The PDK used here is IHP SG13G2 with a modified .lib file: the timing, capacitance and power values were changed, while the .lef, .gds and wire RC files are unchanged. All results below are for the modified .lib, and differ from what the original PDK gives.

<file path="config.mk">
export PLATFORM = ihp-sg13g2
export DESIGN_NAME = wtm_result_collector
export DESIGN_NICKNAME = d
export VERILOG_FILES = /design/src/rtl/wtm_result_collector.sv
export SDC_FILE = /design/constraint.sdc
export NUM_CORES = 1
export LEC_CHECK = 0
export CAP_MARGIN = 30
export CORE_ASPECT_RATIO = 2
export CORE_MARGIN = 20
export CORE_UTILIZATION = 55
export DETAILED_ROUTE_END_ITERATION = 16
export DONT_BUFFER_PORTS = 1
export LIB_FILES = /design/modified/sg13g2_stdcell_typ_1p20V_25C.lib
export PLACE_DENSITY = 0.78
export SYNTH_ARGS = -nofsm -noshare
export SYNTH_HDL_FRONTEND = slang
export SYNTH_SLANG_ARGS = --single-unit
export TNS_END_PERCENT = 1
</file>
<file path="constraint.sdc">
create_clock -name clk -period 1.9 [get_ports clk]
set_input_delay 0.19 -clock clk [delete_from_list [all_inputs] [get_ports clk]]
set_output_delay 0.19 -clock clk [all_outputs]
set_load 0.05 [all_outputs]
</file>
<file path="src/rtl/wtm_result_collector.sv">
// wtm_result_collector
// Collects products from a pipelined 16x16 Wallace-tree multiplier that has
// no valid/stall handshake of its own. Every accepted operand pair is tracked
// through a LATENCY-deep {valid, tag} delay line so that the product is
// sampled in exactly the cycle it appears on prod_in. Captured results are
// buffered in a DEPTH-entry circular FIFO with a valid/ready output, and the
// issuer is throttled by credits so the FIFO can never overflow.
//
// Ports:
//   clk, rst       clock and asynchronous active-high reset
//   issue_valid    operand pair presented to the multiplier this cycle
//   issue_tag      opaque id travelling alongside the operation
//   issue_ready    a credit is available (registered-state decode only)
//   prod_in        33-bit multiplier product bus
//   out_valid      FIFO head holds a result
//   out_ready      downstream consumes the head
//   out_data       product at the FIFO head
//   out_tag        tag at the FIFO head
//   count          FIFO occupancy
//   ovf_err        sticky: a capture found the FIFO full with no pop
module wtm_result_collector #(
  parameter int LATENCY = 6,
  parameter int DEPTH   = 8,
  parameter int TAG_W   = 4
) (
  input  logic                       clk,
  input  logic                       rst,
  input  logic                       issue_valid,
  input  logic [TAG_W-1:0]           issue_tag,
  output logic                       issue_ready,
  input  logic [32:0]                prod_in,
  output logic                       out_valid,
  input  logic                       out_ready,
  output logic [32:0]                out_data,
  output logic [TAG_W-1:0]           out_tag,
  output logic [$clog2(DEPTH):0]     count,
  output logic                       ovf_err
);

  localparam int AW = $clog2(DEPTH);
  localparam int CW = AW + 1;
  localparam logic [CW-1:0] DepthC    = CW'(DEPTH);
  localparam logic [CW:0]   DepthWide = (CW + 1)'(DEPTH);

  logic [LATENCY-1:0] vld_q, vld_d;
  logic [TAG_W-1:0]   tagLine_q [LATENCY];

  logic [AW-1:0] rdPtr_q, rdPtr_d;
  logic [AW-1:0] wrPtr_q, wrPtr_d;
  logic [CW-1:0] count_q, count_d;
  logic [CW-1:0] inflight_q, inflight_d;
  logic          ovf_q, ovf_d;

  logic [32:0]      dataMem [DEPTH];
  logic [TAG_W-1:0] tagMem  [DEPTH];

  logic          acc;
  logic          cap;
  logic          pop;
  logic          push;
  logic          full;
  logic [CW:0]   creditsUsed;

  // Credits cover both buffered results and operations still inside the
  // multiplier, so a slot is reserved for every product before it is issued.
  assign creditsUsed = {1'b0, count_q} + {1'b0, inflight_q};
  assign issue_ready = creditsUsed < DepthWide;

  assign out_valid = (count_q != '0);
  assign out_data  = dataMem[rdPtr_q];
  assign out_tag   = tagMem[rdPtr_q];
  assign count     = count_q;
  assign ovf_err   = ovf_q;

  // Next-state bookkeeping: delay-line shift, pointer/counter updates and the
  // overflow guard. A pop in the same cycle frees the slot a full capture needs.
  always_comb begin
    acc  = issue_valid & issue_ready;
    cap  = vld_q[LATENCY-1];
    pop  = out_valid & out_ready;
    full = (count_q == DepthC);
    push = cap & (~full | pop);

    vld_d[0] = acc;
    for (int i = 1; i < LATENCY; i++) begin
      vld_d[i] = vld_q[i-1];
    end

    wrPtr_d    = push ? wrPtr_q + AW'(1) : wrPtr_q;
    rdPtr_d    = pop  ? rdPtr_q + AW'(1) : rdPtr_q;
    count_d    = count_q + CW'(push) - CW'(pop);
    inflight_d = inflight_q + CW'(acc) - CW'(cap);
    ovf_d      = ovf_q | (cap & full & ~pop);
  end

  // Control state; clearing the valids discards any products still in flight.
  always_ff @(posedge clk or posedge rst) begin
    if (rst) begin
      vld_q      <= '0;
      rdPtr_q    <= '0;
      wrPtr_q    <= '0;
      count_q    <= '0;
      inflight_q <= '0;
      ovf_q      <= 1'b0;
    end else begin
      vld_q      <= vld_d;
      rdPtr_q    <= rdPtr_d;
      wrPtr_q    <= wrPtr_d;
      count_q    <= count_d;
      inflight_q <= inflight_d;
      ovf_q      <= ovf_d;
    end
  end

  // Tags only matter where the matching valid is set, so they need no reset.
  always_ff @(posedge clk) begin
    tagLine_q[0] <= issue_tag;
    for (int i = 1; i < LATENCY; i++) begin
      tagLine_q[i] <= tagLine_q[i-1];
    end
  end

  // Result storage: the product bus is sampled in the capture cycle itself.
  always_ff @(posedge clk) begin
    if (push) begin
      dataMem[wrPtr_q] <= prod_in;
      tagMem[wrPtr_q]  <= tagLine_q[LATENCY-1];
    end
  end

endmodule

</file>
<file path="ihp-sg13g2_excerpts/config.mk">
# Excerpt of ihp-sg13g2/config.mk
# A value set with ?= is a default, which the design's own settings replace.
export DONT_USE_CELLS += \
sg13g2_lgcp_1 \
sg13g2_sighold \
sg13g2_slgcp_1 \
sg13g2_dfrbp_2
export IO_PLACER_V ?= Metal2
export IO_PLACER_H ?= Metal3
export MIN_ROUTING_LAYER    ?= Metal2
export MAX_ROUTING_LAYER    ?= Metal5
</file>
<file path="ihp-sg13g2_excerpts/tech.lef">
# Excerpt of ihp-sg13g2/lef/sg13g2_tech.lef
LAYER Metal2
  TYPE ROUTING ;
  DIRECTION VERTICAL ;
  PITCH 0.48 ;
  WIDTH 0.20 ;
END Metal2
LAYER Metal3
  TYPE ROUTING ;
  DIRECTION HORIZONTAL ;
  PITCH 0.42 ;
  WIDTH 0.20 ;
END Metal3
LAYER Metal4
  TYPE ROUTING ;
  DIRECTION VERTICAL ;
  PITCH 0.48 ;
  WIDTH 0.20 ;
END Metal4
LAYER Metal5
  TYPE ROUTING ;
  DIRECTION HORIZONTAL ;
  PITCH 0.42 ;
  WIDTH 0.20 ;
END Metal5
# Excerpt of ihp-sg13g2/lef/sg13g2_stdcell.lef
SITE CoreSite
  CLASS CORE ;
  SIZE 0.48 BY 3.78 ;
END CoreSite
</file>
<file path="ihp-sg13g2_excerpts/setRC.tcl">
# Excerpt of ihp-sg13g2/setRC.tcl
# Resistance in kohm and capacitance in pF, per um of wire. Final timing uses extracted values instead.
set_layer_rc -layer Metal2 -resistance 2.53519E-03 -capacitance 1.69121E-04
set_layer_rc -layer Metal3 -resistance 1.54329E-03 -capacitance 1.82832E-04
set_layer_rc -layer Metal4 -resistance 6.31424E-04 -capacitance 1.66454E-04
set_layer_rc -layer Metal5 -resistance 6.84051E-04 -capacitance 8.57431E-05
set_wire_rc -signal -resistance 2.07259E-03 -capacitance 1.73072E-04
set_wire_rc -clock -resistance 2.48603E-03 -capacitance 1.44812E-04
</file>
<file path="ihp-sg13g2_excerpts/modified/cells.lib">
/* Modified .lib (not the original IHP SG13G2 values) */
/* Excerpt of the modified library that the flow read. It holds, for a selection of cell families,
   the type with the most total area after synthesis of the first run. Some cells of the worst setup
   path after synthesis of the first run are included. Some of that path's arcs have their delay
   table, with only the index points near the path's slews and loads. Of an arc's conditions, only
   those that set its delay on the path are kept. Further tables are examples, with their first few
   index points only. Everything else is left out. */
/* /design/modified/sg13g2_stdcell_typ_1p20V_25C.lib (modified) */
library (sg13g2_stdcell_typ_1p20V_25C) {
  delay_model : table_lookup;
  capacitive_load_unit (1,pf);
  leakage_power_unit : "1pW";
  time_unit : "1ns";
  voltage_unit : "1V";
  input_threshold_pct_fall : 50;
  input_threshold_pct_rise : 50;
  nom_voltage : 1.2;
  output_threshold_pct_fall : 50;
  output_threshold_pct_rise : 50;
  slew_lower_threshold_pct_fall : 20;
  slew_lower_threshold_pct_rise : 20;
  slew_upper_threshold_pct_fall : 80;
  slew_upper_threshold_pct_rise : 80;
  power_lut_template (POWER_7x7ds1) {
    variable_1 : input_transition_time;
    variable_2 : total_output_net_capacitance;
  }
  lu_table_template (TIMING_DELAY_7x7ds1) {
    variable_1 : input_net_transition;
    variable_2 : total_output_net_capacitance;
  }
  power_lut_template (passive_POWER_7x1ds1) {
    variable_1 : input_transition_time;
  }
  cell (sg13g2_a22oi_1) {
    area : 10.8486;
    cell_leakage_power : 180.525;
    pin (Y) {
      direction : "output";
      function : "!((A1*A2)+(B1*B2))";
      max_capacitance : 0.3;
      timing () {
        related_pin : "A1";
        timing_sense : negative_unate;
        timing_type : combinational;
        when : "(A2 * B1)";
        cell_rise (TIMING_DELAY_7x7ds1) {
          index_1 ("0.0186, 0.0966, 0.174");
          index_2 ("0.001, 0.0234, 0.039");
          values ( \
            "0.0351489, 0.120607, 0.179232", \
            "0.0533182, 0.142256, 0.201123", \
            "0.0641228, 0.160276, 0.219669" \
          );
        }
      }
    }
    pin (A1) {
      direction : "input";
      capacitance : 0.00344501;
      rise_capacitance : 0.00341943;
      fall_capacitance : 0.00347058;
    }
    pin (A2) {
      direction : "input";
      capacitance : 0.00343622;
      rise_capacitance : 0.00349324;
      fall_capacitance : 0.00337921;
    }
    pin (B1) {
      direction : "input";
      capacitance : 0.00337204;
      rise_capacitance : 0.00352431;
      fall_capacitance : 0.00321978;
    }
    pin (B2) {
      direction : "input";
      capacitance : 0.00334708;
      rise_capacitance : 0.00341746;
      fall_capacitance : 0.00327672;
    }
  }
  cell (sg13g2_and2_1) {
    area : 9.072;
    cell_leakage_power : 167.884;
    pin (X) {
      direction : "output";
      function : "(A*B)";
      max_capacitance : 0.3;
      timing () {
        related_pin : "A";
        timing_sense : positive_unate;
        timing_type : combinational;
        cell_rise (TIMING_DELAY_7x7ds1) {
          index_1 ("0.0186, 0.0966, 0.174");
          index_2 ("0.001, 0.0234");
          values ( \
            "0.0682864, 0.139134", \
            "0.101442, 0.173292", \
            "0.123199, 0.195901" \
          );
        }
      }
    }
    pin (A) {
      direction : "input";
      capacitance : 0.00274596;
      rise_capacitance : 0.00274792;
      fall_capacitance : 0.002744;
    }
    pin (B) {
      direction : "input";
      capacitance : 0.00273901;
      rise_capacitance : 0.00279666;
      fall_capacitance : 0.00268136;
    }
  }
  cell (sg13g2_buf_2) {
    area : 9.072;
    pin (X) {
      direction : "output";
      function : "A";
      max_capacitance : 0.6;
      timing () {
        related_pin : "A";
        timing_sense : positive_unate;
        timing_type : combinational;
        cell_fall (TIMING_DELAY_7x7ds1) {
          index_1 ("0.0966, 0.174, 0.3294, 0.6408");
          index_2 ("0.001, 0.0468");
          values ( \
            "0.0729965, 0.120112", \
            "0.0908865, 0.13943", \
            "0.116125, 0.168238", \
            "0.150277, 0.208916" \
          );
        }
      }
    }
    pin (A) {
      direction : "input";
      capacitance : 0.00322169;
      rise_capacitance : 0.00327549;
      fall_capacitance : 0.00316789;
    }
  }
  cell (sg13g2_buf_8) {
    area : 23.5872;
    cell_leakage_power : 581.86;
    pin (X) {
      direction : "output";
      function : "A";
      max_capacitance : 2.4;
      internal_power () {
        related_pin : "A";
        rise_power (POWER_7x7ds1) {
          index_1 ("0.0186, 0.0966, 0.174");
          index_2 ("0.001, 0.1872, 0.312");
          values ( \
            "0.0453944, 0.0505861, 0.0508487", \
            "0.0445002, 0.0480926, 0.0493348", \
            "0.045059, 0.0473407, 0.0476244" \
          );
        }
      }
    }
    pin (A) {
      direction : "input";
      capacitance : 0.0105359;
      rise_capacitance : 0.0107119;
      fall_capacitance : 0.0103599;
    }
  }
  cell (sg13g2_dfrbpq_1) {
    area : 48.9888;
    cell_leakage_power : 684.091;
    pin (Q) {
      direction : "output";
      function : "IQ";
      max_capacitance : 0.3;
      timing () {
        related_pin : "CLK";
        timing_sense : non_unate;
        timing_type : rising_edge;
        cell_fall (TIMING_DELAY_7x7ds1) {
          index_1 ("0.0186, 0.0966");
          index_2 ("0.0648, 0.108");
          values ( \
            "0.358022, 0.471779", \
            "0.403054, 0.516631" \
          );
        }
      }
    }
    pin (CLK) {
      direction : "input";
      capacitance : 0.00390525;
      rise_capacitance : 0.00418678;
      fall_capacitance : 0.00357679;
      internal_power () {
        rise_power (passive_POWER_7x1ds1) {
          index_1 ("0.0186, 0.0966, 0.174");
          values ( \
            "0.00983165, 0.00948784, 0.00951134" \
          );
        }
      }
    }
    pin (D) {
      direction : "input";
      capacitance : 0.00200166;
      rise_capacitance : 0.00198744;
      fall_capacitance : 0.00201591;
    }
    pin (RESET_B) {
      direction : "input";
      capacitance : 0.00717219;
      rise_capacitance : 0.00718619;
      fall_capacitance : 0.00716052;
    }
    ff (IQ,IQN) {
      clear : "RESET_B'";
      clocked_on : "CLK";
      next_state : "D";
    }
  }
  cell (sg13g2_inv_1) {
    area : 5.4432;
    cell_leakage_power : 74.3438;
    pin (Y) {
      direction : "output";
      function : "!(A)";
      max_capacitance : 0.3;
      timing () {
        related_pin : "A";
        timing_sense : negative_unate;
        timing_type : combinational;
        cell_rise (TIMING_DELAY_7x7ds1) {
          index_1 ("0.0186, 0.0966, 0.174");
          index_2 ("0.001, 0.0234");
          values ( \
            "0.0217986, 0.0899907", \
            "0.0422234, 0.135022", \
            "0.0524269, 0.170692" \
          );
        }
      }
    }
    pin (A) {
      direction : "input";
      capacitance : 0.00392841;
      rise_capacitance : 0.0039993;
      fall_capacitance : 0.00385752;
    }
  }
  cell (sg13g2_mux2_1) {
    area : 18.144;
    cell_leakage_power : 273.436;
    pin (X) {
      direction : "output";
      function : "(!S*A0)+(S*A1)";
      max_capacitance : 0.3;
      timing () {
        related_pin : "A0";
        timing_sense : positive_unate;
        timing_type : combinational;
        cell_rise (TIMING_DELAY_7x7ds1) {
          index_1 ("0.0186, 0.0966");
          index_2 ("0.001, 0.0234");
          values ( \
            "0.0762072, 0.144328", \
            "0.110464, 0.178905" \
          );
        }
      }
      internal_power () {
        related_pin : "S";
        rise_power (POWER_7x7ds1) {
          index_1 ("0.0186, 0.0966, 0.174");
          index_2 ("0.001, 0.0234");
          values ( \
            "0.00599067, 0.00624186", \
            "0.00593038, 0.00616884", \
            "0.00590979, 0.00610152" \
          );
        }
      }
    }
    pin (A0) {
      direction : "input";
      capacitance : 0.00261372;
      rise_capacitance : 0.00265363;
      fall_capacitance : 0.0025738;
    }
    pin (A1) {
      direction : "input";
      capacitance : 0.00271153;
      rise_capacitance : 0.00275129;
      fall_capacitance : 0.00267178;
    }
    pin (S) {
      direction : "input";
      capacitance : 0.00474729;
      rise_capacitance : 0.00479079;
      fall_capacitance : 0.00470379;
    }
  }
  cell (sg13g2_nand2b_1) {
    area : 9.072;
    cell_leakage_power : 153.055;
    pin (Y) {
      direction : "output";
      function : "!(!A_N*B)";
      max_capacitance : 0.3;
      timing () {
        related_pin : "A_N";
        timing_sense : positive_unate;
        timing_type : combinational;
        cell_rise (TIMING_DELAY_7x7ds1) {
          index_1 ("0.0186, 0.0966");
          index_2 ("0.001, 0.0234, 0.039");
          values ( \
            "0.0442764, 0.0999286, 0.136921", \
            "0.0726249, 0.128762, 0.165914" \
          );
        }
      }
    }
    pin (A_N) {
      direction : "input";
      capacitance : 0.00242155;
      rise_capacitance : 0.00245387;
      fall_capacitance : 0.00238924;
    }
    pin (B) {
      direction : "input";
      capacitance : 0.0032674;
      rise_capacitance : 0.00339521;
      fall_capacitance : 0.0031396;
    }
  }
  cell (sg13g2_nor3_1) {
    area : 9.072;
    pin (Y) {
      direction : "output";
      function : "!(A+B+C)";
      max_capacitance : 0.3;
      timing () {
        related_pin : "A";
        timing_sense : negative_unate;
        timing_type : combinational;
        cell_rise (TIMING_DELAY_7x7ds1) {
          index_1 ("0.0186, 0.0966");
          index_2 ("0.039, 0.0648");
          values ( \
            "0.461599, 0.714032", \
            "0.492746, 0.746064" \
          );
        }
      }
      timing () {
        related_pin : "B";
        timing_sense : negative_unate;
        timing_type : combinational;
        cell_fall (TIMING_DELAY_7x7ds1) {
          index_1 ("0.0186, 0.0966");
          index_2 ("0.001, 0.0234, 0.039");
          values ( \
            "0.0306434, 0.086028, 0.123376", \
            "0.0621939, 0.138225, 0.178329" \
          );
        }
      }
    }
    pin (A) {
      direction : "input";
      capacitance : 0.00418526;
      rise_capacitance : 0.00412848;
      fall_capacitance : 0.00424203;
    }
    pin (B) {
      direction : "input";
      capacitance : 0.00420094;
      rise_capacitance : 0.00418758;
      fall_capacitance : 0.00421431;
    }
    pin (C) {
      direction : "input";
      capacitance : 0.00402928;
      rise_capacitance : 0.00413689;
      fall_capacitance : 0.00392166;
    }
  }
  cell (sg13g2_nor4_2) {
    area : 21.7728;
    cell_leakage_power : 219.489;
    pin (Y) {
      direction : "output";
      function : "!(A+B+C+D)";
      max_capacitance : 0.6;
    }
    pin (A) {
      direction : "input";
      capacitance : 0.00800484;
      rise_capacitance : 0.00791237;
      fall_capacitance : 0.00809731;
    }
    pin (B) {
      direction : "input";
      capacitance : 0.00794685;
      rise_capacitance : 0.00792274;
      fall_capacitance : 0.00797096;
    }
    pin (C) {
      direction : "input";
      capacitance : 0.00788416;
      rise_capacitance : 0.00792321;
      fall_capacitance : 0.00784512;
    }
    pin (D) {
      direction : "input";
      capacitance : 0.00769222;
      rise_capacitance : 0.00794897;
      fall_capacitance : 0.00743547;
    }
  }
  cell (sg13g2_o21ai_1) {
    area : 9.072;
    cell_leakage_power : 107.644;
    pin (Y) {
      direction : "output";
      function : "!((A1+A2)*B1)";
      max_capacitance : 0.3;
      timing () {
        related_pin : "A1";
        timing_sense : negative_unate;
        timing_type : combinational;
        cell_rise (TIMING_DELAY_7x7ds1) {
          index_1 ("0.0186, 0.0966");
          index_2 ("0.001, 0.0234");
          values ( \
            "0.0487943, 0.163248", \
            "0.0696043, 0.186903" \
          );
        }
      }
    }
    pin (A1) {
      direction : "input";
      capacitance : 0.00364127;
      rise_capacitance : 0.00374131;
      fall_capacitance : 0.00354123;
    }
    pin (A2) {
      direction : "input";
      capacitance : 0.00360785;
      rise_capacitance : 0.00380974;
      fall_capacitance : 0.00340595;
    }
    pin (B1) {
      direction : "input";
      capacitance : 0.0034664;
      rise_capacitance : 0.00356359;
      fall_capacitance : 0.00336921;
    }
  }
  cell (sg13g2_or3_1) {
    area : 12.7008;
    cell_leakage_power : 181.665;
    pin (X) {
      direction : "output";
      function : "(A+B+C)";
      max_capacitance : 0.3;
      timing () {
        related_pin : "A";
        timing_sense : positive_unate;
        timing_type : combinational;
        cell_rise (TIMING_DELAY_7x7ds1) {
          index_1 ("0.0186, 0.0966");
          index_2 ("0.001, 0.0234");
          values ( \
            "0.0561641, 0.115011", \
            "0.0917345, 0.150925" \
          );
        }
      }
    }
    pin (A) {
      direction : "input";
      capacitance : 0.00326873;
      rise_capacitance : 0.00328206;
      fall_capacitance : 0.00325541;
    }
    pin (B) {
      direction : "input";
      capacitance : 0.00318481;
      rise_capacitance : 0.00323112;
      fall_capacitance : 0.00313851;
    }
    pin (C) {
      direction : "input";
      capacitance : 0.00302788;
      rise_capacitance : 0.00314923;
      fall_capacitance : 0.00290654;
    }
  }
  cell (sg13g2_tiehi) {
    area : 7.2576;
    cell_leakage_power : 55.1628;
    pin (L_HI) {
      direction : "output";
      function : "1";
    }
  }
  cell (sg13g2_xnor2_1) {
    area : 14.5152;
    cell_leakage_power : 181.133;
    pin (Y) {
      direction : "output";
      function : "!(A^B)";
      max_capacitance : 0.3;
      timing () {
        related_pin : "A";
        timing_sense : non_unate;
        timing_type : combinational;
        cell_rise (TIMING_DELAY_7x7ds1) {
          index_1 ("0.0186, 0.0966");
          index_2 ("0.001, 0.0234, 0.039");
          values ( \
            "0.0609236, 0.208785, 0.309509", \
            "0.0917703, 0.244813, 0.345944" \
          );
        }
      }
    }
    pin (A) {
      direction : "input";
      capacitance : 0.0062964;
      rise_capacitance : 0.00633358;
      fall_capacitance : 0.00625923;
    }
    pin (B) {
      direction : "input";
      capacitance : 0.00569891;
      rise_capacitance : 0.00572276;
      fall_capacitance : 0.00567505;
    }
  }
}
</file>
The following results are with the modified .lib, not the original.
=== The excerpt's cells in the synthesized netlist of the first run ===
{| class="wikitable"
|+ Cells by type
! library cell !! number !! area (um^2)
|-
| dfrbpq_1 || 341 || 16705.2
|-
| mux2_1 || 336 || 6096.4
|-
| buf_8 || 25 || 589.7
|-
| nor4_2 || 5 || 108.9
|-
| xnor2_1 || 7 || 101.6
|-
| buf_2 || 11 || 99.8
|-
| nand2b_1 || 9 || 81.6
|-
| a22oi_1 || 5 || 54.2
|-
| nor3_1 || 5 || 45.4
|-
| o21ai_1 || 5 || 45.4
|-
| inv_1 || 7 || 38.1
|-
| or3_1 || 3 || 38.1
|-
| and2_1 || 3 || 27.2
|-
| tiehi || 1 || 7.3
|-
| types not in the excerpt (19) || 182 || 3775.8
|-
| all cells || 945 || 27814.6
|}

=== Cell delays on the worst setup path before layout of the first run ===
No wires, ideal clock.

* Path kind: flip-flop to output port
* Launch clock arrival: 0.0000 ns

{| class="wikitable"
|+ Arc by arc
! library cell !! arc !! edges !! input transition (ns) !! fanout !! load capacitance (pF) !! cell delay (ns)
|-
| dfrbpq_1 || CLK to Q || rise to fall || 0.0000 || 5 || 0.0736 || 0.3705
|-
| buf_2 || A to X || fall to fall || 0.2718 || 10 || 0.0346 || 0.1441
|-
| a22oi_1 || A1 to Y || fall to rise || 0.0531 || 2 || 0.0074 || 0.0681
|-
| nor3_1 || B to Y || rise to fall || 0.0678 || 3 || 0.0109 || 0.0807
|-
| nor3_1 || A to Y || fall to rise || 0.0776 || 1 || 0.0500 || 0.5931
|}

* Data arrival time: 1.2565 ns
* Data required time: 1.7100 ns
* Slack: 0.4535 ns

The following results are with the modified .lib, not the original.
==> out/metrics.yaml, run 1 <==
status: "finished, final reports clean"
relSlewSlack_pct: 85.42
gr-usage-all-layers_pct: 8.094
cp-start-kind: "register"
drt-total-wl_um: 43050
drtIter0Drc: 391
avgSynthCellArea_um2: 29.43
die_x_um: 199.0
seq_area_frac_synth_pct: 60.06
worstPathArrival_ps: 1480
drv_slew: 0
dp_cells: 1271
wl_metal4_um: 582
synth-seq-cells: 341
dpl.hpwl_um: 31710
avgViaCountPerCell: 5.973
clock_tree.root_cell: "buf_16"
wl_per_cell_um: 32.29
die_y_um: 358.0
synthFlopType: "dfrbpq_1"
cp_max_fo: 8
rsz0062_at_grt: "false"
clock_sinks: 341
syn2layout_area_growth_pct: 16.69
regArea_mm2: 0.01671
required_ps: 1710
ant_nets: 0
grt_overflow_total: 0
finalSetupTns_ps: 0
hold_path_class: "input port to register"
critPathMaxStageDelay_ps: 290
peakVddDrop_mv: 13.53
clock_skew_ps: 7.043
port_buffers: 0
clock_latency_ps: 220
p_per_area_mw_per_mm2: 867.6
place_ws_ps: 380.8
mostFrequentLayoutCells: "dfrbpq_1 (341), mux2_1 (336), tiehi (320)"
drive_above_1_share_pct: 7.577
place_congestion: 0.4963
synth_area_mm2: 0.02781
crit_path_end_kind: "primary output"
min_period_ps: 1668
cts_max_level: 3
finalWorstSetupSlack_ps: 231.8
finalHoldViolCount: 0
grt_pass1_vias: 8692
crit_slowest_cell: "dfrbpq_1"
initial_utilization_pct: 55.97
place_area_mm2: 0.02978
drc: 0
layout.cells.non_filler: 1333
fmax_mhz: 599.5
final_common_cell: "dfrbpq_1"
synth.distinct_cells: 33
drt-pass1-iter-count: 4
cts_resized: 0
crit_type: "register to primary output"
leakage_nw: 1340
vias: 7962
synthCells: 945
ys_warn_count: 1
fill_cells: 2154
tritoncts: "built"
dieArea_mm2: 0.07125
numCtsBuffers: 52
drt-metal2-wl_um: 25050
drv_fanout: 0
grt_max_degree: 9
antenna_found_initial: 0
stdcell_area_mm2: 0.03246
maxCapViolCount: 0
antenna_cells: 0
row_count: 83
crit_chain: "buf_2 > buf_2 > buf_2 > mux4_1 > mux2_1"
multi_input_area_mm2: 0.009830
core-area_mm2: 0.04970
nets: 1370
tightest_slew_ps: 365.7
nWellTaps: 0
crit_top_cell: "buf_2"
clock_path_buffers: 3
clkSlewWorstSetupHoldPaths_ps: 20
setup_viol: 0
grt_pass1_wl_um: 65280
period_share_pct: 87.80
dr_wl_metal3_um: 17410
pin_count: 85
where the power goes:
group	switching, W	internal, W	total [W]
sequential	0.00117	0.0124	0.0136
combinational	0.00369	0.00284	0.00654
clock	0.00259	0.00543	0.00802
critical path: cells and delay by family (launching register included):
| kind | cells | cell delay (ps) |
|---|---|---|
| buf+inv | 3 | 460 |
| mux | 2 | 510 |
| flops | 1 | 290 |
synthesized netlist by cell type, types with 4 or more instances:
cell,number,area share (%)
nor3_1,5,0.16
nand4_1,4,0.16
buf_8,25,2.1
dfrbpq_1,341,60
inv_1,7,0.14
buf_1,57,1.5
nor2_1,7,0.18
xnor2_1,7,0.37
buf_2,11,0.36
a21oi_1,4,0.13
mux2_1,336,22
nand2_1,8,0.21
a22oi_1,5,0.20
o21ai_1,5,0.16
mux4_1,74,10
nor4_2,5,0.39
buf_4,9,0.47
nand2b_1,9,0.29
flip-flops by register name, summed over array words and instances (netlist names):
signal and cells:
tagLine_q 24, count 4, tagMem 32, inflight_q 4, rdPtr_q 3, vld_q 6, dataMem 264, ovf_err 1
wrPtr_q 3
kinds of logic (layout without fill, tap and decap cells):
group / after synthesis / in the layout / synth area share (%)
other cells: 1 / 320 / 0.02609
mux: 410 / 410 / 32.06
flops: 341 / 341 / 60.06
buf+inv: 109 / 178 / 4.573
simple gates: 61 / 61 / 2.335
compound gates: 16 / 16 / 0.5864
xor+xnor: 7 / 7 / 0.3653
what timing repair did:
action / CTS / global route
hold buffers: 4 / 0
setup buffers: 0 / 0
hold endpoints to repair: 4 / 0
path summary, 6_finish.rpt:
check	startpoint	end	slack, ps	depth (start not counted)
setup / recovery	rdPtr_q[0]	out_data[9]	230	5
hold / removal	prod_in[16]	dataMem[5][16]	110	1
setup reg to reg	count[3]	dataMem[7][5]	360	6
hold reg to reg	tagLine_q[2][1]	tagLine_q[3][1]	230	0
max in group asynchronous	rst	vld_q[5]	1320	3
min in group asynchronous	rst	count[1]	170	1
per-layer routing:
| layer | vias to the layer above | share of wire (%) | GRT usage [%] |
|---|---|---|---|
| Metal5 | - | 0 | 0 |
| Metal4 | 0 | 1.4 | 0.02479 |
| Metal3 | 107 | 40 | 11.64 |
| Metal2 | 3606 | 58 | 21.81 |
| Metal1 | 4249 | - | - |
metrics by stage:
step	hold WS (ps)	power, W	util (%)
after floorplan	222.0	0.01859	-
after global placement	222.3	0.02006	59.93
after detailed placement	222.8	0.02027	59.93
after CTS	66.67	0.02839	65.31
after global routing	49.58	0.02923	65.31
final	111.3	0.02816	65.31
final cells by class:
cell class                      instances  area share (%)
Clock buffer                           58           8.038
Inverter                                7          0.1174
Multi-Input combinational cell        494           30.29
Sequential cell                       341           51.47
Tie cell                              320           7.155
Timing Repair Buffer                  113           2.935
No activity file was read; power rests on OpenSTA's default activity.
==> run 2, diff against run 1 <==
--- a/config.mk
+++ b/config.mk
@@ -8,11 +8,11 @@
 export CAP_MARGIN = 30
 export CORE_ASPECT_RATIO = 2
 export CORE_MARGIN = 20
-export CORE_UTILIZATION = 55
+export CORE_UTILIZATION = 66
 export DETAILED_ROUTE_END_ITERATION = 16
 export DONT_BUFFER_PORTS = 1
 export LIB_FILES = /design/modified/sg13g2_stdcell_typ_1p20V_25C.lib
-export PLACE_DENSITY = 0.78
+export PLACE_DENSITY = 0.91
 export SYNTH_ARGS = -nofsm -noshare
 export SYNTH_HDL_FRONTEND = slang
 export SYNTH_SLANG_ARGS = --single-unit
The following results are with the modified .lib, not the original.
==> run 2 against run 1 <==
- sequential cell count unchanged
- power increased by 0.15%
- via count increased by 2.2%
- combinational power about the same
- clock-buffer cell count unchanged
- non-clock buffer count decreased by 6
- worst setup slack got worse by 8.2 ps
- routed wire length increased by 1.6%
==> out/metrics.yaml, run 2 (synthesis results as in run 1) <==
status: "finished, final reports clean"  # unchanged
maxCapViolCount: 0  # unchanged
p_per_area_mw_per_mm2: 870.6  # was 867.6 mW/mm2
syn2layout_area_growth_pct: 16.46  # was 16.69%
grt_max_degree: 9  # unchanged
tightest_slew_ps: 332.6  # was 365.7 ps
fill_cells: 1387  # was 2154
port_buffers: 0  # unchanged
drive_above_1_share_pct: 7.084  # was 7.577%
cts_max_level: 3  # unchanged
grt_pass1_vias: 8836  # was 8692
hp-start: "prod_in[30]"  # was prod_in[16]
antenna_cells: 0  # unchanged
nets: 1364  # was 1370
clock_skew_ps: 6.993  # was 7.043 ps
drv_slew: 0  # unchanged
reg2reg_depth: 6  # unchanged
crit_slowest_cell: "dfrbpq_1"  # unchanged
reg2reg_to: "dataMem[4][20]"  # was dataMem[7][5]
gr-usage-all-layers_pct: 9.617  # was 8.094%
peakVddDrop_mv: 10.88  # was 13.53 mV
vias: 8134  # was 7962
cp-start-kind: "register"  # unchanged
min_period_ps: 1676  # was 1668 ps
fmax_mhz: 596.5  # was 599.5 MHz
postCtsSetupBuffers: 0  # unchanged
mostFrequentLayoutCells: "dfrbpq_1 (341), mux2_1 (336), tiehi (320)"  # unchanged
required_ps: 1710  # about the same
place_congestion: 0.4979  # was 0.4963
dpl.hpwl_um: 31640  # was 31710 um
crit_path_end_kind: "primary output"  # unchanged
drv_fanout: 0  # unchanged
drt-metal2-wl_um: 26010  # was 25050 um
initial_utilization_pct: 66.79  # was 55.97%
holdWs_ps: 117.5  # was 111.3 ps
grt_overflow_total: 0  # unchanged
postCtsHoldBufs: 4  # unchanged
drt-total-wl_um: 43730  # was 43050 um
dieArea_mm2: 0.06116  # was 0.07125 mm2
critPathMaxStageDelay_ps: 380  # was 290 ps
antenna_found_initial: 0  # unchanged
crit_chain: "buf_1 > mux4_1 > mux2_1"  # was buf_2 > buf_2 > buf_2 > mux4_1 > mux2_1
cts_resized: 0  # unchanged
die_y_um: 330.3  # was 358.0 um
hold_path_end: "dataMem[7][30]"  # was dataMem[5][16]
regArea_mm2: 0.01671  # unchanged
row_count: 76  # was 83
leakage_nw: 888.7  # was 1340 nW
clock_sinks: 341  # unchanged
wl_per_cell_um: 32.95  # was 32.29 um
wl_metal4_um: 946  # was 582 um
finalHoldViolCount: 0  # unchanged
r2r-start: "count[2]"  # was count[3]
largestRegisters: "dataMem: 264 flops, tagMem: 32 flops, tagLine_q: 24 flops"  # unchanged
die_x_um: 185.2  # was 199.0 um
cp_max_fo: 8  # unchanged
avgViaCountPerCell: 6.130  # was 5.973
rsz0062_at_grt: "false"  # unchanged
multi_input_area_mm2: 0.009830  # unchanged
core-area_mm2: 0.04164  # was 0.04970 mm2
clkSlewWorstSetupHoldPaths_ps: 20  # about the same
worstPathArrival_ps: 1490  # was 1480 ps
pin_count: 85  # unchanged
drc: 0  # unchanged
dr_wl_metal3_um: 16770  # was 17410 um
relSlewSlack_pct: 86.74  # was 85.42%
min_path_cells: 1  # unchanged
ant_nets: 0  # unchanged
setup_viol: 0  # unchanged
tritoncts: "built"  # unchanged
clock_latency_ps: 210  # was 220 ps
grt_pass1_wl_um: 66760  # was 65280 um
ff2ff_setup_slack_ps: 400  # was 360 ps
crit_type: "register to primary output"  # unchanged
numCtsBuffers: 52  # unchanged
largest-register: "dataMem"  # unchanged
clock_path_buffers: 3  # unchanged
finalSetupTns_ps: 0  # unchanged
period_share_pct: 88.23  # was 87.80%
largest_reg_flops: 264  # unchanged
clock_tree.root_cell: "buf_16"  # unchanged
drtIter0Drc: 310  # was 391
nWellTaps: 0  # unchanged
drt-pass1-iter-count: 4  # unchanged
final_common_cell: "dfrbpq_1"  # unchanged
hold_path_class: "input port to register"  # unchanged
run 2: worst max path at each step:
stage	startpoint	end	depth (start not counted)
final	rdPtr_q[0]	out_data[4]	3
after CTS	rdPtr_q[0]	out_data[27]	4
after floorplan	count[1]	issue_ready	4
after global placement	rdPtr_q[0]	out_data[4]	3
after global routing	rdPtr_q[0]	out_data[26]	4
after detailed placement	count[2]	dataMem[4][22]	6
run 2: cell type report:
class,count,area share [%]
clock buffers,58,8.054
inverters,7,0.1176
multi-input cells,494,30.35
flip-flops and latches,341,51.57
tie cells,320,7.169
repair buffers,107,2.744
run 2: power by group:
part           internal (W)  switching, W
logic               0.00276       0.00375
registers            0.0124       0.00124
clock network       0.00543       0.00259
total                0.0206       0.00758
run 2: per-layer routing:
metal	up-vias	part of all wire (%)	GRT usage [%]
Metal5	-	0	0
Metal4	0	2.2	0
Metal3	116	38	13.09
Metal2	3764	59	26.89
Metal1	4254	-	-
run 2: through the flow:
step	setup slack, ps	cell area [um2]	utilization (%)	cells	power (W)
2_1_floorplan	453.5	30130	-	1264	0.01859
3_3_place_gp	447.6	29720	71.37	1265	0.01989
6_report	223.7	32390	77.79	1327	0.02820
4_1_cts	170.1	32390	77.79	1327	0.02829
3_5_place_dp	417.6	29720	71.37	1265	0.02018
5_1_grt	119.7	32390	77.79	1327	0.02913
run 2: critical path, delay by kind of cell (launching register included):
family,cells,cell delay [ps]
multiplexers,2,580
buffers and inverters,1,310
flip-flops,1,380
==> run 3, diff against run 2 <==
--- a/config.mk
+++ b/config.mk
@@ -6,7 +6,7 @@
 export NUM_CORES = 1
 export LEC_CHECK = 0
 export CAP_MARGIN = 30
-export CORE_ASPECT_RATIO = 2
+export CORE_ASPECT_RATIO = 1.5
 export CORE_MARGIN = 20
 export CORE_UTILIZATION = 66
 export DETAILED_ROUTE_END_ITERATION = 16
The following results are with the modified .lib, not the original.
==> run 3 against run 2 <==
- global-route usage is 0.23 points lower
- core utilization is 0.75 points higher
- worst setup slack better by 13 ps
==> out/metrics.yaml, run 3 (synthesis results as in run 1) <==
status: "finished, final reports clean"  # unchanged
clock_latency_ps: 240  # was 210 ps
largest-register: "dataMem"  # unchanged
maxCapViolCount: 0  # unchanged
dpl.hpwl_um: 31330  # was 31640 um
crit_chain: "buf_2 > buf_1 > mux4_1 > mux2_1"  # was buf_1 > mux4_1 > mux2_1
clock_sinks: 341  # unchanged
pin_count: 85  # unchanged
hold_path_class: "input port to register"  # unchanged
grt_pass1_vias: 8890  # was 8836
die_x_um: 207.6  # was 185.2 um
grt_pass1_wl_um: 65540  # was 66760 um
final_common_cell: "dfrbpq_1"  # unchanged
vias: 8109  # was 8134
rsz0062_at_grt: "false"  # unchanged
mostFrequentLayoutCells: "dfrbpq_1 (341), mux2_1 (336), tiehi (320)"  # unchanged
crit_path_end_kind: "primary output"  # unchanged
drv_slew: 0  # unchanged
grt_overflow_total: 0  # unchanged
initial_utilization_pct: 67.77  # was 66.79%
drive_above_1_share_pct: 6.907  # was 7.084%
port_buffers: 0  # unchanged
power_w: 0.02762  # was 0.02820 W
clock_skew_ps: 7.948  # was 6.993 ps
row_count: 65  # was 76
tightest_slew_ps: 532.2  # was 332.6 ps
numCtsBuffers: 52  # unchanged
grt_max_degree: 9  # unchanged
gr-usage-all-layers_pct: 9.383  # was 9.617%
clock_path_buffers: 3  # unchanged
dp_cells: 1270  # was 1265
drtIter0Drc: 425  # was 310
postCtsSetupBuffers: 0  # unchanged
fmax_mhz: 601.2  # was 596.5 MHz
antenna_found_initial: 0  # unchanged
tritoncts: "built"  # unchanged
peakVddDrop_mv: 9.903  # was 10.88 mV
place_congestion: 0.5010  # was 0.4979
largestRegisters: "dataMem: 264 flops, tagMem: 32 flops, tagLine_q: 24 flops"  # unchanged
regArea_mm2: 0.01671  # unchanged
drc: 0  # unchanged
path_delay_family: "multiplexers"  # unchanged
crit_type: "register to primary output"  # unchanged
cts_max_level: 3  # unchanged
leakage_nw: 858.2  # was 888.7 nW
wl_per_cell_um: 32.21  # was 32.95 um
relSlewSlack_pct: 78.78  # was 86.74%
crit_buf_inv: 2  # was 1
drt-pass1-iter-count: 4  # unchanged
hp-start: "prod_in[12]"  # was prod_in[30]
min_period_ps: 1663  # was 1676 ps
nets: 1369  # was 1364
period_share_pct: 87.54  # was 88.23%
required_ps: 1710  # about the same
die_y_um: 291.4  # was 330.3 um
core-area_mm2: 0.04104  # was 0.04164 mm2
largest_reg_flops: 264  # unchanged
worstPathArrival_ps: 1470  # was 1490 ps
ant_nets: 0  # unchanged
finalSetupTns_ps: 0  # unchanged
dieArea_mm2: 0.06050  # was 0.06116 mm2
antenna_cells: 0  # unchanged
multi_input_area_mm2: 0.009830  # unchanged
setup_viol: 0  # unchanged
fill_cells: 1356  # was 1387
drv_fanout: 0  # unchanged
p_per_area_mw_per_mm2: 856.9  # was 870.6 mW/mm2
wl_metal4_um: 418  # was 946 um
avgViaCountPerCell: 6.088  # was 6.130
drt-total-wl_um: 42900  # was 43730 um
dr_wl_metal3_um: 17170  # was 16770 um
r2r-start: "count[2]"  # unchanged
clock_tree.root_cell: "buf_8"  # was buf_16
clkSlewWorstSetupHoldPaths_ps: 20  # about the same
finalHoldViolCount: 0  # unchanged
syn2layout_area_growth_pct: 15.88  # was 16.46%
drt-metal2-wl_um: 25320  # was 26010 um
holdWs_ps: 82.21  # was 117.5 ps
nWellTaps: 0  # unchanged
ff2ff_setup_slack_ps: 350  # was 400 ps
crit_slowest_cell: "dfrbpq_1"  # unchanged
cp_max_fo: 8  # unchanged
critPathMaxStageDelay_ps: 300  # was 380 ps
cp-start-kind: "register"  # unchanged
crit_path_start: "rdPtr_q[0]"  # unchanged
layout.cells.non_filler: 1332  # was 1327
run 3: cell types whose count changed in the layout (fill, tap and decap cells not counted), sizes merged:
| cell | before | now |
|---|---|---|
| buf | 161 | 166 |
run 3: timing repair:
item                                   4_1_cts  5_1_grt
gates resized for setup                      0        0
hold buffers                                 4        0
endpoints found under the hold margin        4        0
run 3: final timing paths:
check / end / cells after the start
worst max-delay path: out_data[0] / 4
worst min-delay path: dataMem[2][12] / 1
worst max register to register: dataMem[0][11] / 6
worst min register to register: tagLine_q[5][0] / 0
max in group asynchronous: wrPtr_q[0] / 2
min in group asynchronous: inflight_q[3] / 1
run 3: cell type report:
cell class / count / share of cell area [%]
Timing Repair Buffer: 112 / 2.865
Tie cell: 320 / 7.205
Clock buffer: 58 / 7.487
Multi-Input combinational cell: 494 / 30.50
Inverter: 7 / 0.1182
Sequential cell: 341 / 51.83
run 3: routing by layer:
layer	track usage, %	part of all wire (%)
Metal5	0	0
Metal3	13.61	40
Metal2	25.06	59
Metal4	0	0.97
run 3: power by group:
part           total [W]  switching [W]  internal, W
clock            0.00749        0.00250      0.00499
sequential        0.0136        0.00121       0.0124
combinational    0.00650        0.00374      0.00276
run 3: stage by stage:
step	worst slack, ps	util [%]	cell area [um2]
final	236.7	78.54	32230
after global routing	137.0	78.54	32230
after CTS	200.0	78.54	32230
after detailed placement	365.0	72.50	29750
after global placement	393.8	72.50	29750
after floorplan	453.5	-	30130
